$ cat src/rtl/alu_issue_unit.sv
// ALU issue unit: accepts one instruction, reads operands, drives the ALU, then writes back or branches.
// Define ALU_OVF_TRAP_EN to turn an overflowing write-class result into an illegal_op trap.
module alu_issue_unit #(
  parameter int DATA_W  = 32,
  parameter int REG_AW  = 5,
  parameter int ALU_LAT = 1
) (
  input  logic              clock,
  input  logic              reset_n,
  input  logic              instr_valid,
  output logic              instr_ready,
  input  logic [31:0]       instr,
  input  logic [DATA_W-1:0] pc_in,
  output logic [REG_AW-1:0] rs_addr,
  output logic [REG_AW-1:0] rt_addr,
  input  logic [DATA_W-1:0] rs_data,
  input  logic [DATA_W-1:0] rt_data,
  output logic [DATA_W-1:0] alu_a,
  output logic [DATA_W-1:0] alu_b,
  output logic [4:0]        alu_opcode,
  input  logic [DATA_W-1:0] alu_out,
  input  logic              alu_zero,
  input  logic              alu_carry,
  input  logic              alu_overflow,
  output logic              wr_en,
  output logic [REG_AW-1:0] wr_addr,
  output logic [DATA_W-1:0] wr_data,
  output logic              br_taken,
  output logic [DATA_W-1:0] br_target,
  output logic              illegal_op,
  output logic [2:0]        flags
);

  typedef enum logic [1:0] {
    S_IDLE = 2'd0,
    S_READ = 2'd1,
    S_EXEC = 2'd2,
    S_WB   = 2'd3
  } state_t;

  function automatic logic [DATA_W-1:0] sext16(input logic [15:0] v);
    return {{(DATA_W-16){v[15]}}, v};
  endfunction

  state_t              state_q, state_d;
  logic [2:0]          cnt_q, cnt_d;
  logic [31:0]         instr_q;
  logic [DATA_W-1:0]   pc_q;
  logic [DATA_W-1:0]   alu_a_q, alu_b_q;
  logic [4:0]          alu_op_q;
  logic                wr_en_q, wr_en_d;
  logic                br_taken_q, br_taken_d;
  logic                illegal_q, illegal_d;
  logic [REG_AW-1:0]   wr_addr_q;
  logic [DATA_W-1:0]   wr_data_q;
  logic [DATA_W-1:0]   br_target_q;
  logic [2:0]          flags_q, flags_d;

  logic [4:0]          op_s;
  logic                imm_sel_s;
  logic [REG_AW-1:0]   rd_s;
  logic [15:0]         imm16_s;
  logic                is_branch_s, is_illegal_s, is_write_s, is_cv_s;
  logic                exec_last_s;

  assign op_s         = instr_q[31:27];
  assign imm_sel_s    = instr_q[26];
  assign rd_s         = REG_AW'(instr_q[25:21]);
  assign imm16_s      = instr_q[15:0];
  assign is_branch_s  = (op_s == 5'b00010) || (op_s == 5'b00111) || (op_s == 5'b01010);
  assign is_illegal_s = (op_s == 5'b01101) || (op_s == 5'b01110) || (op_s == 5'b01111);
  assign is_write_s   = !is_branch_s && !is_illegal_s;
  assign is_cv_s      = (op_s == 5'b00000) || (op_s == 5'b00001) || (op_s == 5'b00011);
  assign exec_last_s  = (state_q == S_EXEC) && (cnt_q == 3'd0);

  // Regfile addresses come straight from the offered word while idle so the sync read lines up with READ.
  assign rs_addr     = (state_q == S_IDLE) ? REG_AW'(instr[20:16]) : REG_AW'(instr_q[20:16]);
  assign rt_addr     = (state_q == S_IDLE) ? REG_AW'(instr[15:11]) : REG_AW'(instr_q[15:11]);
  assign instr_ready = (state_q == S_IDLE);

  assign alu_a      = alu_a_q;
  assign alu_b      = alu_b_q;
  assign alu_opcode = alu_op_q;
  assign wr_en      = wr_en_q;
  assign wr_addr    = wr_addr_q;
  assign wr_data    = wr_data_q;
  assign br_taken   = br_taken_q;
  assign br_target  = br_target_q;
  assign illegal_op = illegal_q;
  assign flags      = flags_q;

  // Next-state logic and EXEC hold-counter.
  always_comb begin
    state_d = state_q;
    cnt_d   = cnt_q;
    case (state_q)
      S_IDLE: begin
        if (instr_valid) begin
          state_d = S_READ;
        end else begin
          state_d = S_IDLE;
        end
      end
      S_READ: begin
        state_d = S_EXEC;
        cnt_d   = 3'(ALU_LAT - 1);
      end
      S_EXEC: begin
        if (cnt_q == 3'd0) begin
          state_d = S_WB;
        end else begin
          cnt_d = cnt_q - 3'd1;
        end
      end
      S_WB: begin
        state_d = S_IDLE;
      end
      default: begin
        state_d = S_IDLE;
        cnt_d   = 3'd0;
      end
    endcase
  end

  // Write-back strobes and flag update, decided from the ALU sample on the last EXEC cycle.
  always_comb begin
    wr_en_d    = 1'b0;
    br_taken_d = 1'b0;
    illegal_d  = 1'b0;
    flags_d    = flags_q;
    if (exec_last_s) begin
      if (is_illegal_s) begin
        illegal_d = 1'b1;
      end else if (is_branch_s) begin
        br_taken_d = alu_zero;
        flags_d[0] = alu_zero;
      end else begin
        flags_d[0] = (alu_out == {DATA_W{1'b0}});
        if (is_cv_s) begin
          flags_d[2:1] = {alu_overflow, alu_carry};
        end else begin
          flags_d[2:1] = flags_q[2:1];
        end
`ifdef ALU_OVF_TRAP_EN
        if (alu_overflow) begin
          illegal_d = 1'b1;
        end else begin
          wr_en_d = (rd_s != {REG_AW{1'b0}});
        end
`else
        wr_en_d = (rd_s != {REG_AW{1'b0}});
`endif
      end
    end else begin
      flags_d = flags_q;
    end
  end

  // Control state.
  always_ff @(posedge clock or negedge reset_n) begin
    if (!reset_n) begin
      state_q <= S_IDLE;
      cnt_q   <= 3'd0;
    end else begin
      state_q <= state_d;
      cnt_q   <= cnt_d;
    end
  end

  // Instruction capture and ALU operand registers.
  always_ff @(posedge clock or negedge reset_n) begin
    if (!reset_n) begin
      instr_q  <= 32'd0;
      pc_q     <= {DATA_W{1'b0}};
      alu_a_q  <= {DATA_W{1'b0}};
      alu_b_q  <= {DATA_W{1'b0}};
      alu_op_q <= 5'd0;
    end else begin
      if ((state_q == S_IDLE) && instr_valid) begin
        instr_q <= instr;
        pc_q    <= pc_in;
      end
      if (state_q == S_READ) begin
        alu_a_q  <= rs_data;
        alu_b_q  <= imm_sel_s ? sext16(imm16_s) : rt_data;
        alu_op_q <= op_s;
      end
    end
  end

  // Registered write-back / branch / trap outputs and flag register.
  always_ff @(posedge clock or negedge reset_n) begin
    if (!reset_n) begin
      wr_en_q     <= 1'b0;
      br_taken_q  <= 1'b0;
      illegal_q   <= 1'b0;
      wr_addr_q   <= {REG_AW{1'b0}};
      wr_data_q   <= {DATA_W{1'b0}};
      br_target_q <= {DATA_W{1'b0}};
      flags_q     <= 3'd0;
    end else begin
      wr_en_q    <= wr_en_d;
      br_taken_q <= br_taken_d;
      illegal_q  <= illegal_d;
      flags_q    <= flags_d;
      if (exec_last_s && is_write_s) begin
        wr_addr_q <= rd_s;
        wr_data_q <= alu_out;
      end
      if (exec_last_s && is_branch_s) begin
        br_target_q <= pc_q + sext16(imm16_s);
      end
    end
  end

endmodule

$ cat config.mk
export PLATFORM = asap7
export DESIGN_NAME = alu_issue_unit
export DESIGN_NICKNAME = d
export VERILOG_FILES = /design/src/rtl/alu_issue_unit.sv
export SDC_FILE = /design/constraint.sdc
export NUM_CORES = 1
export LEC_CHECK = 0
export ABC_AREA = 1
export BUFFER_PORTS_ARGS = -buffer_cell BUFx3_ASAP7_75t_R
export CAP_MARGIN = 20
export CORE_MARGIN = 1
export CORE_UTILIZATION = 56
export CORNER = BC
export DETAILED_ROUTE_END_ITERATION = 8
export PLACE_DENSITY = 0.83
export SKIP_CTS_REPAIR_TIMING = 1
export SLEW_MARGIN = 20
export SYNTH_ARGS = -nofsm -noshare
export SYNTH_HDL_FRONTEND = slang
export SYNTH_SLANG_ARGS = --single-unit
export TNS_END_PERCENT = 5
$ cat constraint.sdc
# times in ps, capacitances in fF
create_clock -name clock -period 270 [get_ports clock]
set_clock_uncertainty 20 [all_clocks]
set_input_delay 27 -clock clock [delete_from_list [all_inputs] [get_ports clock]]
set_output_delay 27 -clock clock [all_outputs]
set_load 5 [all_outputs]
# == Word-level counts from Yosys, hierarchy flattened ==
# Cells that the tools add are included.
# totals
register_bits,213
inputBits,166
output_inout_bits,155
# op_classes
add_sub_neg,2
eq_ne,13
n_mux,17
bitwise,2
n_reduce_logical,22
# op_table
cell,n
adder 32 bit,1
logical NOT 32 bit,1
two-way mux 32 bit,1
equality test 5 x 4 -> 1 bit (second input constant),4
equality test 5 x 2 -> 1 bit (second input constant),2
two-way mux 1 bit,10
two-way mux 5 bit,2
case mux 2 bit (4 select lines),1
logical OR 1 bit,6
case mux 3 bit (2 select lines),1
equality test 5 x 1 -> 1 bit (second input constant),1
equality test 5 x 3 -> 1 bit (second input constant),1
logical AND 1 bit,5
logical NOT 5 bit,1
nonzero test 5 bit,1
equality test 2 bit (second input constant),2
AND reduction 2 bit,2
AND reduction 4 bit,1
logical NOT 3 bit,1
two-way mux 3 bit,1
subtractor 3 x 1 -> 3 bit (second input constant),1
equality test 2 x 1 -> 1 bit (second input constant),1
logical NOT 1 bit,2
logical NOT 2 bit,1
5 further kinds,6

# == Depth between registers and ports, before layout ==
# Gate-level depths: netlist of run 1.
# depth
word_depth,6
mapped_depth,12

# == Worst setup path after synthesis of run 1 ==
# Ideal clock, no wire load.
# synth_timing
path_type,register to register
start,register instr_q[0]
end,"register br_target_q[22], in the netlist br_target[22]"
setup_ps,15.4
arrival_time_ps,217.5
required_time_ps,234.6
setup_slack_ps,17.1
stages_incl_launch_ff,10
path_buffers,0
synth_period_minus_slack_ps,252.9
cell_sequence,DFFASRHQNx1 NOR2x1 FAx1 NOR3x1 OAI21x1 NOR2x1 OAI21x1 NAND2x1 XOR2x2 OAI21x1
# synth_between
elab_chain_len,1
# synth_lines
item,line_no,rtl
"start, declared",47,logic [31:0] instr_q;
"start signal, assigned",180,instr_q <= instr;
adder 32 bit,211,br_target_q <= pc_q + sext16(imm16_s);
"end signal, assigned",199,br_target_q <= {DATA_W{1'b0}};
"end signal, assigned",211,
"end, declared",56,logic [DATA_W-1:0] br_target_q;
# No other way between the ends.
# A chain may end at the register's enable or synchronous reset.

# == Final worst setup path of run 1 ==
# layout_timing
start,register state_q[1]
end,output rs_addr[3]
# layout_between
elab_chain_len,2
# layout_lines
item,line_no,rtl
"start, declared",45,"state_t state_q, state_d;"
"start signal, assigned",165,state_q <= state_d;
logical NOT 2 bit,77,assign rs_addr = (state_q == S_IDLE) ? REG_AW'(instr[20:16]) : REG_AW'(instr_q[20:16]);
two-way mux 5 bit,77,
"end, declared",14,"output logic [REG_AW-1:0] rs_addr,"
# No other way between the ends.

==> impl_metrics.ini, run 1 <==
[power]
p_sw_uw = 4930
fin_total_pwr_uw = 10800
power_density_nw_per_um2 = 40800
p_seq_frac = 0.227
p_comb_frac = 0.681
ir_drop_mv = 11.5
p_clk_frac = 0.091
switching_share = 0.458
intPower_uw = 5840
p_leak_uw = 0.139

[layout]
area.sequential_um2 = 80.7
drive_gt1_frac = 0.426
layout.nets = 2526
area_delta_synth_final_pct = 40.7
stdcell_count = 2507
fillers = 1332
multiInputGateArea_um2 = 89.2
num_antenna_cells = 0

[run_status]
status = finished with violations
violations = hold timing, setup timing

[sta]
worst_pin_slew_ps = 113
hold_violations = 109
whs_ps = -46.6
fin_tns_setup_ps = -4.13
period_needed_ps = 272
fin_crit_sh = 1.01
finalWorstSetupSlack_ps = -2.16
slew_headroom = 0.645
setup_violations = 3
fmax_mhz = 3670
maxSlewViolCount = 0

[drt]
drcViolationCount = 0
topRoutingLayerUsed = M7
drtIter0Drc = 290
drt-total-wl_um = 5380
drtPass1Iterations = 4
dr_wl_m3_um = 2760
num_vias = 16600
via_per_inst = 6.64
m2_length_um = 1610
wl_per_cell_um = 2.14
wl_m4_um = 750
final_antenna_net_count = 0

[synthesis]
yosysUniqueCellTypes = 33
yosysTopAreaCell = DFFASRHQNx1
synth_cells = 1416
ys_seq_elements = 213
syn_area_per_cell_um2 = 0.132
synth_area_leaders = DFFASRHQNx1 43%, AO21x1 8.4%, NAND2x1 6.7%
yosys_warnings = 1
synth-seq-area-share = 0.431
syn_area_um2 = 187
synth_top_area_share = 0.431

[critical_path]
critPathMaxStageDelay_ps = 50
cp_data_arrival_time_ps = 225
worst-setup-path-type = reg2out
worstPathMaxFanout = 21
critPathBufInv = 2
end_kind = primary output
path_cells = AND2x4 -> BUFx12f -> NOR2x1 -> AO21x1 -> BUFx3
crit_required_ps = 223
slowest_stage = DFFASRHQNx1
start_kind = register
crit_family = flip-flops

[placed_design]
dpl.hpwl_um = 3420
dp.cells = 2045
routabilityCongestion = 0.634
port_buffers = 320

[floorplanning]
start_util = 0.567
rows = 67
core_area_um2 = 330
dieArea_um2 = 412
pin_count = 321
chipWidth_um = 20.3
die_h_um = 20.3

[clock_tree]
cts_root_buf = BUFx4
cts_tree = built
clock_latency_ps = 75
h-tree-depth = 1
clockBufferDepth = 3
clock-sinks = 213
clk_pin_slew_worst_paths_ps = 13
cts_buffers = 25

[grt]
grt_usage = 0.122
grt_pass1_vias = 12500
overflow = 0
grt_pass1_wl_um = 6530
grt_max_degree = 55

[job]
cap_violations = 0

[hold_path]
min_path_type = in2reg
==> sequential cells by signal, indices dropped and copies added (netlist names), 2 cells and up <==
name,count
flags,3
wr_addr,5
pc_q,32
alu_b,32
alu_a,32
alu_opcode,5
instr_q,32
cnt_q,3
br_target,32
wr_data,32
state_q,2
==> stage by stage <==
step	instance area, µm²	worst slack (ps)	hold slack, ps	utilization
CTS	233	-11.9	-59.1	0.705
global route	264	-4.63	-49.5	0.798
finish	264	-2.16	-46.6	0.798
detailed placement	227	9.07	20.6	0.686
floorplan	197	17.1	-9.90	-
global placement	227	12.8	20.0	0.686
==> cells in the final DEF, fill, tap and decap left out, drive strengths merged <==
| master | count |
|---|---|
| DFFASRHQN | 213 |
| AO221 | 1 |
| FA | 1 |
| INV | 256 |
| OR5 | 2 |
| OA21 | 67 |
| OA211 | 9 |
| NAND2 | 155 |
| OAI22 | 1 |
| OAI21 | 74 |
| AND3 | 76 |
| MAJ | 3 |
| BUF | 821 |
| AOI211 | 2 |
| OR4 | 11 |
| AO21 | 179 |
| NOR3 | 8 |
| AOI21 | 53 |
| AND2 | 8 |
| NOR2 | 144 |
| TIEHI | 213 |
| XOR2 | 51 |
| XNOR2 | 25 |
==> area by class of cell <==
type	instances	area share
Inverter	254	0.0427
Tap cell	134	0.0148
Sequential cell	213	0.306
Clock buffer	39	0.0222
Multi-Input combinational cell	870	0.338
Timing Repair Buffer	782	0.239
Tie cell	213	0.0353
Clock inverter	2	0.000830
==> synth_stat cells <==
| master | instances |
|---|---|
| NAND2x1 | 144 |
| AND3x1 | 76 |
| BUFx12f | 1 |
| NAND2x2 | 11 |
| BUFx6f | 3 |
| DFFASRHQNx1 | 213 |
| MAJx2 | 3 |
| BUFx2 | 66 |
| AO21x1 | 179 |
| TIEHIx1 | 1 |
| AOI211x1 | 2 |
| FAx1 | 1 |
| INVx2 | 8 |
| OR4x1 | 11 |
| XNOR2x2 | 23 |
| BUFx4f | 1 |
| OAI21x1 | 74 |
| NOR3x1 | 8 |
| AO221x1 | 1 |
| XOR2x1 | 1 |
| BUFx3 | 7 |
| OAI22x1 | 1 |
| NOR2x2 | 6 |
| OA211x2 | 9 |
| XOR2x2 | 50 |
| INVx1 | 246 |
| XNOR2x1 | 2 |
| OA21x2 | 67 |
| AOI21x1 | 53 |
| OR5x1 | 2 |
| AND2x2 | 7 |
| AND2x4 | 1 |
| NOR2x1 | 138 |
==> cell families after synthesis <==
| group | synth area share |
|---|---|
| AOI/OAI and AO/OA | 0.208 |
| and+or+nand+nor | 0.199 |
| buffers and inverters | 0.0933 |
| xor gates and xnor gates | 0.0653 |
| adders and majority gates | 0.00319 |
| DFF | 0.431 |
| other | 0.000234 |
==> power groups by stage <==
stage | registers, µW | logic [µW] | clock network, µW
2_1_floorplan | 2340 | 5460 | 0
4_1_cts | 2420 | 6660 | 977
6_report | 2440 | 7330 | 985
5_1_grt | 2470 | 7560 | 1020
3_3_place_gp | 2430 | 6580 | 0
3_5_place_dp | 2440 | 6640 | 0
==> layer usage <==
layer,track usage,up-vias
M6,0,2
M3,0.235,1517
M7,0,-
M2,0.295,8747
M5,0.0357,6
M1,-,6108
M4,0.0363,255
==> worst min-delay path: cells and delay by family <==
family	cells	cell delay, ps
buffers and inverters	1	9
AO/OA/AOI/OAI	2	24
==> worst paths after layout <==
| path | start | to | slack [ps] | depth (start not counted) |
|---|---|---|---|---|
| worst min-delay path | rt_data[31] | alu_b[31]$_DFFE_PN0P_ | -47 | 3 |
| worst min register to register | cnt_q[2]$_DFFE_PN0P_ | cnt_q[2]$_DFFE_PN0P_ | 23 | 1 |
| max in group asynchronous | reset_n | br_target[19]$_DFFE_PN0P_ | 149 | 7 |
| worst max register to register | state_q[1]$_DFFE_PN0P_ | alu_b[6]$_DFFE_PN0P_ | 0.9 | 9 |
| min in group asynchronous | reset_n | alu_b[12]$_DFFE_PN0P_ | 4 | 6 |
| worst max-delay path | state_q[1]$_DFFE_PN0P_ | rs_addr[3] | -2 | 5 |
Power figures use the tool's default switching activity.
==> inputs of run 2 (changes only) <==
--- a/config.mk
+++ b/config.mk
@@ -12,6 +12,7 @@
 export CORE_UTILIZATION = 56
 export CORNER = BC
 export DETAILED_ROUTE_END_ITERATION = 8
+export GPL_TIMING_DRIVEN = 0
 export PLACE_DENSITY = 0.83
 export SKIP_CTS_REPAIR_TIMING = 1
 export SLEW_MARGIN = 20
==> impl_metrics.ini, run 2 (synthesis gave the netlist of run 1 again) <==
[floorplanning]
start_util = 0.567
dieArea_um2 = 412
pin_count = 321
core_area_um2 = 330
chipWidth_um = 20.3
rows = 67
die_h_um = 20.3

[sta]
hold_violations = 111
worst_pin_slew_ps = 180
rsz0062_at_grt = yes
fin_tns_setup_ps = -195
whs_ps = -48.3
fmax_mhz = 3480
maxSlewViolCount = 0
slew_headroom = 0.438
period_needed_ps = 288
fin_crit_sh = 1.07
setup_violations = 15
finalWorstSetupSlack_ps = -17.7

[layout]
post-route-util = 0.816
area_delta_synth_final_pct = 43.9
layout.nets = 2582
drive_gt1_frac = 0.440
num_antenna_cells = 0
final_common_cell = BUFx2
layout_common_cells = 498 x BUFx2, 331 x BUFx3, 246 x INVx1

[clock_tree]
clock_latency_ps = 78
clock-sinks = 213
cts_buffers = 25
clockBufferDepth = 3
h-tree-depth = 1
clk_pin_slew_worst_paths_ps = 13
cts_tree = built
cts_root_buf = BUFx4

[critical_path]
critPathLaunch = state_q[1]$_DFFE_PN0P_
path_cells = BUFx6f -> AND2x4 -> BUFx12f -> BUFx12f -> NOR2x1 -> AO21x1 -> BUFx3
cp_data_arrival_time_ps = 241
slowest_stage = DFFASRHQNx1
worst-setup-path-type = reg2out
end_kind = primary output
critPathMaxStageDelay_ps = 50
crit_required_ps = 223
r2r-start = instr_q[0]$_DFFE_PN0P_
cpMostUsedCell = BUFx12f
start_kind = register
worstPathMaxFanout = 8

[drt]
drtPass1Iterations = 4
final_antenna_net_count = 0
via_per_inst = 6.67
drt-total-wl_um = 5680
drcViolationCount = 0
wl_per_cell_um = 2.21
drtIter0Drc = 316
num_vias = 17100

[placed_design]
dpl.hpwl_um = 3530
routabilityCongestion = 0.588
port_buffers = 319

[power]
p_seq_frac = 0.216
p_comb_frac = 0.681
p_sw_uw = 5020
intPower_uw = 6080
power_density_nw_per_um2 = 41200
p_clk_frac = 0.104
fin_total_pwr_uw = 11100
p_leak_uw = 0.144
ir_drop_mv = 11.9
switching_share = 0.453

[grt]
grt_usage = 0.125
grt_pass1_vias = 13100
grt_max_degree = 69
grt_pass1_wl_um = 6660
overflow = 0

[hold_path]
hp-start = rt_data[4]
min_path_type = in2reg

[run_status]
violations = hold timing, setup timing
status = finished with violations

[job]
cap_violations = 0
## run 2: path summary, 6_finish.rpt
check	cells past startpoint	slack, ps	end
min in group asynchronous	5	5	pc_q[25]$_DFFE_PN0P_
max	7	-18	rs_addr[2]
max reg2reg	9	-10	br_target[22]$_DFFE_PN0P_
max in group asynchronous	7	76	alu_a[5]$_DFFE_PN0P_
min	3	-48	alu_b[4]$_DFFE_PN0P_
min reg2reg	1	27	cnt_q[2]$_DFFE_PN0P_
## run 2: power groups by stage
stage	Clock [µW]	Sequential (µW)	Combinational, µW
after floorplan	0	2340	5460
after global placement	0	2380	6690
after detailed placement	0	2390	6750
after CTS	1130	2360	6770
after global routing	1190	2410	7790
final	1150	2390	7560
## run 2: layout make-up
| cell class | instances | area, µm² |
|---|---|---|
| Buffer | 78 | 6.74 |
| Clock buffer | 44 | 7.26 |
| Clock inverter | 2 | 0.190 |
| Fill cell | 1282 | 60.7 |
| Inverter | 254 | 11.2 |
| Multi-Input combinational cell | 870 | 89.1 |
| Sequential cell | 213 | 80.7 |
| Tap cell | 134 | 3.91 |
| Tie cell | 213 | 9.32 |
| Timing Repair Buffer | 760 | 61.0 |
## run 2: routing by layer
layer  vias to the layer above  track usage  wire length (µm)
M1                        6226            -                 -
M2                        8931        0.295              1620
M3                        1681        0.239              2900
M4                         279       0.0408               834
M5                           2       0.0431               317
M6                           0            0                 0
M7                           -            0                 0
## run 2: per-stage QoR
step	hold WS (ps)	setup WS, ps	cells	cell area, µm²
6_report	-48.3	-17.7	2568	270
5_1_grt	-51.7	-23.7	2568	270
4_1_cts	-64.8	-67.4	2130	237
3_5_place_dp	14.0	-6.96	2084	229
3_3_place_gp	19.7	-6.55	2081	228
2_1_floorplan	-9.90	17.1	1628	197
## run 2: worst max-delay path: cells and delay by family (launching register included)
family | cells | cell delay (ps)
compound gates | 1 | 19
buf+inv | 4 | 65
flops | 1 | 50
simple gates | 2 | 25
==> inputs of run 3 (changes only) <==
--- a/config.mk
+++ b/config.mk
@@ -14,8 +14,9 @@
 export DETAILED_ROUTE_END_ITERATION = 8
 export GPL_TIMING_DRIVEN = 0
 export PLACE_DENSITY = 0.83
+export REMOVE_ABC_BUFFERS = 1
 export SKIP_CTS_REPAIR_TIMING = 1
-export SLEW_MARGIN = 20
+export SLEW_MARGIN = 15
 export SYNTH_ARGS = -nofsm -noshare
 export SYNTH_HDL_FRONTEND = slang
 export SYNTH_SLANG_ARGS = --single-unit
==> impl_metrics.ini, run 3 (synthesis gave the netlist of run 1 again) <==
[run_status]
status = finished with violations
violations = hold timing, setup timing

[layout]
area_delta_synth_final_pct = 43.0
post-route-util = 0.811
layout_common_cells = 429 x BUFx2, 346 x BUFx3, 240 x INVx1
num_antenna_cells = 0
final_common_cell = BUFx2
fillers = 1302
layout.nets = 2535
drive_gt1_frac = 0.435

[critical_path]
cp_data_arrival_time_ps = 323
worst-setup-path-type = reg2reg
start_kind = register
cpMostUsedCell = NOR2x2
critPathMaxStageDelay_ps = 44
worstPathMaxFanout = 74
crit_required_ps = 307
rrSetupSlack_ps = -16
end_kind = register
path_cells = BUFx6f -> BUFx3 -> INVx5 -> NOR2x1 -> AND3x1 -> NAND2x1 -> NOR2x2 -> BUFx16f -> NOR2x2 -> AO21x1
slowest_stage = DFFASRHQNx1

[clock_tree]
clk_pin_slew_worst_paths_ps = 13
clockBufferDepth = 3
cts_buffers = 25
cts_root_buf = BUFx4
clock-sinks = 213
clock_latency_ps = 77
cts_tree = built
h-tree-depth = 1

[sta]
finalWorstSetupSlack_ps = -16.2
period_needed_ps = 286
hold_violations = 110
fmax_mhz = 3490
fin_crit_sh = 1.06
rsz0062_at_grt = yes
worst_pin_slew_ps = 151
slew_headroom = 0.527
setup_violations = 53
whs_ps = -46.6
maxSlewViolCount = 0

[placed_design]
dpl.hpwl_um = 3180
routabilityCongestion = 0.591
port_buffers = 320

[grt]
overflow = 0
grt_pass1_wl_um = 6380
grt_pass1_vias = 12800
grt.m3_usage = 0.221
grt_usage = 0.117
m2_usage = 0.277
m4_usage = 0.0423
gr-max-usage-layer = M2
grt_max_degree = 77

[floorplanning]
start_util = 0.567
pin_count = 321
core_area_um2 = 330
die_h_um = 20.3
chipWidth_um = 20.3
dieArea_um2 = 412
rows = 67

[power]
ir_drop_mv = 12.8
power_density_nw_per_um2 = 41000
fin_total_pwr_uw = 11000
p_leak_uw = 0.144

[drt]
drcViolationCount = 0
num_vias = 17000
wl_per_cell_um = 2.20
via_per_inst = 6.76
drtIter0Drc = 319
drt-total-wl_um = 5540
final_antenna_net_count = 0
drtPass1Iterations = 4

[job]
cap_violations = 0

[hold_path]
min_path_type = in2reg
[run 3: cell count changes in the layout (fill, tap and decap cells not counted), moves of 4 or more]
cell    before  now
NOR2x1     137  131
NOR2x2       7   15
BUFx2      498  429
BUFx8       31   27
BUFx3      331  346
INVx1      246  240
[run 3: through the flow]
| stage | cells | hold slack [ps] | TNS, ps | cell area (µm²) | setup WS (ps) |
|---|---|---|---|---|---|
| after detailed placement | 2013 | 10.6 | -24746 | 225 | -202 |
| final | 2520 | -46.6 | -444 | 268 | -16.2 |
| after global placement | 2004 | 19.7 | -42514 | 222 | -367 |
| after global routing | 2520 | -49.7 | -844 | 268 | -19.8 |
| after CTS | 2058 | -74.3 | -26685 | 232 | -209 |
| after floorplan | 1550 | -9.90 | -26595 | 190 | -237 |
[run 3: worst paths after layout]
path                                   startpoint                 endpoint  depth (start not counted)
max                        state_q[0]$_DFFE_PN0P_  wr_data[14]$_DFFE_PN0P_                         10
max reg2reg                state_q[0]$_DFFE_PN0P_  wr_data[14]$_DFFE_PN0P_                         10
min in group asynchronous                 reset_n    alu_a[26]$_DFFE_PN0P_                          7
min reg2reg                  cnt_q[2]$_DFFE_PN0P_     cnt_q[2]$_DFFE_PN0P_                          1
min                                     pc_in[25]     pc_q[25]$_DFFE_PN0P_                          3
max in group asynchronous                 reset_n     pc_q[21]$_DFFE_PN0P_                          8
[run 3: critical path: cells and delay by family, from the launching register on]
| kind | cells | cell delay [ps] |
|---|---|---|
| buf+inv | 4 | 65 |
| simple gates | 5 | 83 |
| flops | 1 | 44 |
| compound gates | 1 | 15 |
[run 3: final cells by class]
type,count,area [µm²],share of cell area
multi-input combinational,877,90.7,0.339
sequential,213,80.7,0.302
timing repair buffer,783,64.3,0.240
inverter,254,11.6,0.0433
tie,213,9.32,0.0348
clock buffer,42,6.87,0.0256
tap,134,3.91,0.0146
clock inverter,3,0.262,0.000980
timing repair inverter,1,0.0583,0.000218
[run 3: routing by layer]
metal / wire length (µm) / vias to the layer above / part of all wire
M1: - / 6141 / -
M2: 1610 / 8989 / 0.29
M3: 2820 / 1623 / 0.51
M4: 819 / 257 / 0.15
M5: 271 / 8 / 0.049
M6: 2 / 6 / 0.00036
M7: 15 / - / 0.0027
[run 3: report_power, final]
part | switching [µW] | internal [µW] | leakage [µW]
combinational | 4060 | 3290 | 0.113
sequential | 493 | 2020 | 0.0247
clock | 455 | 661 | 0.00616
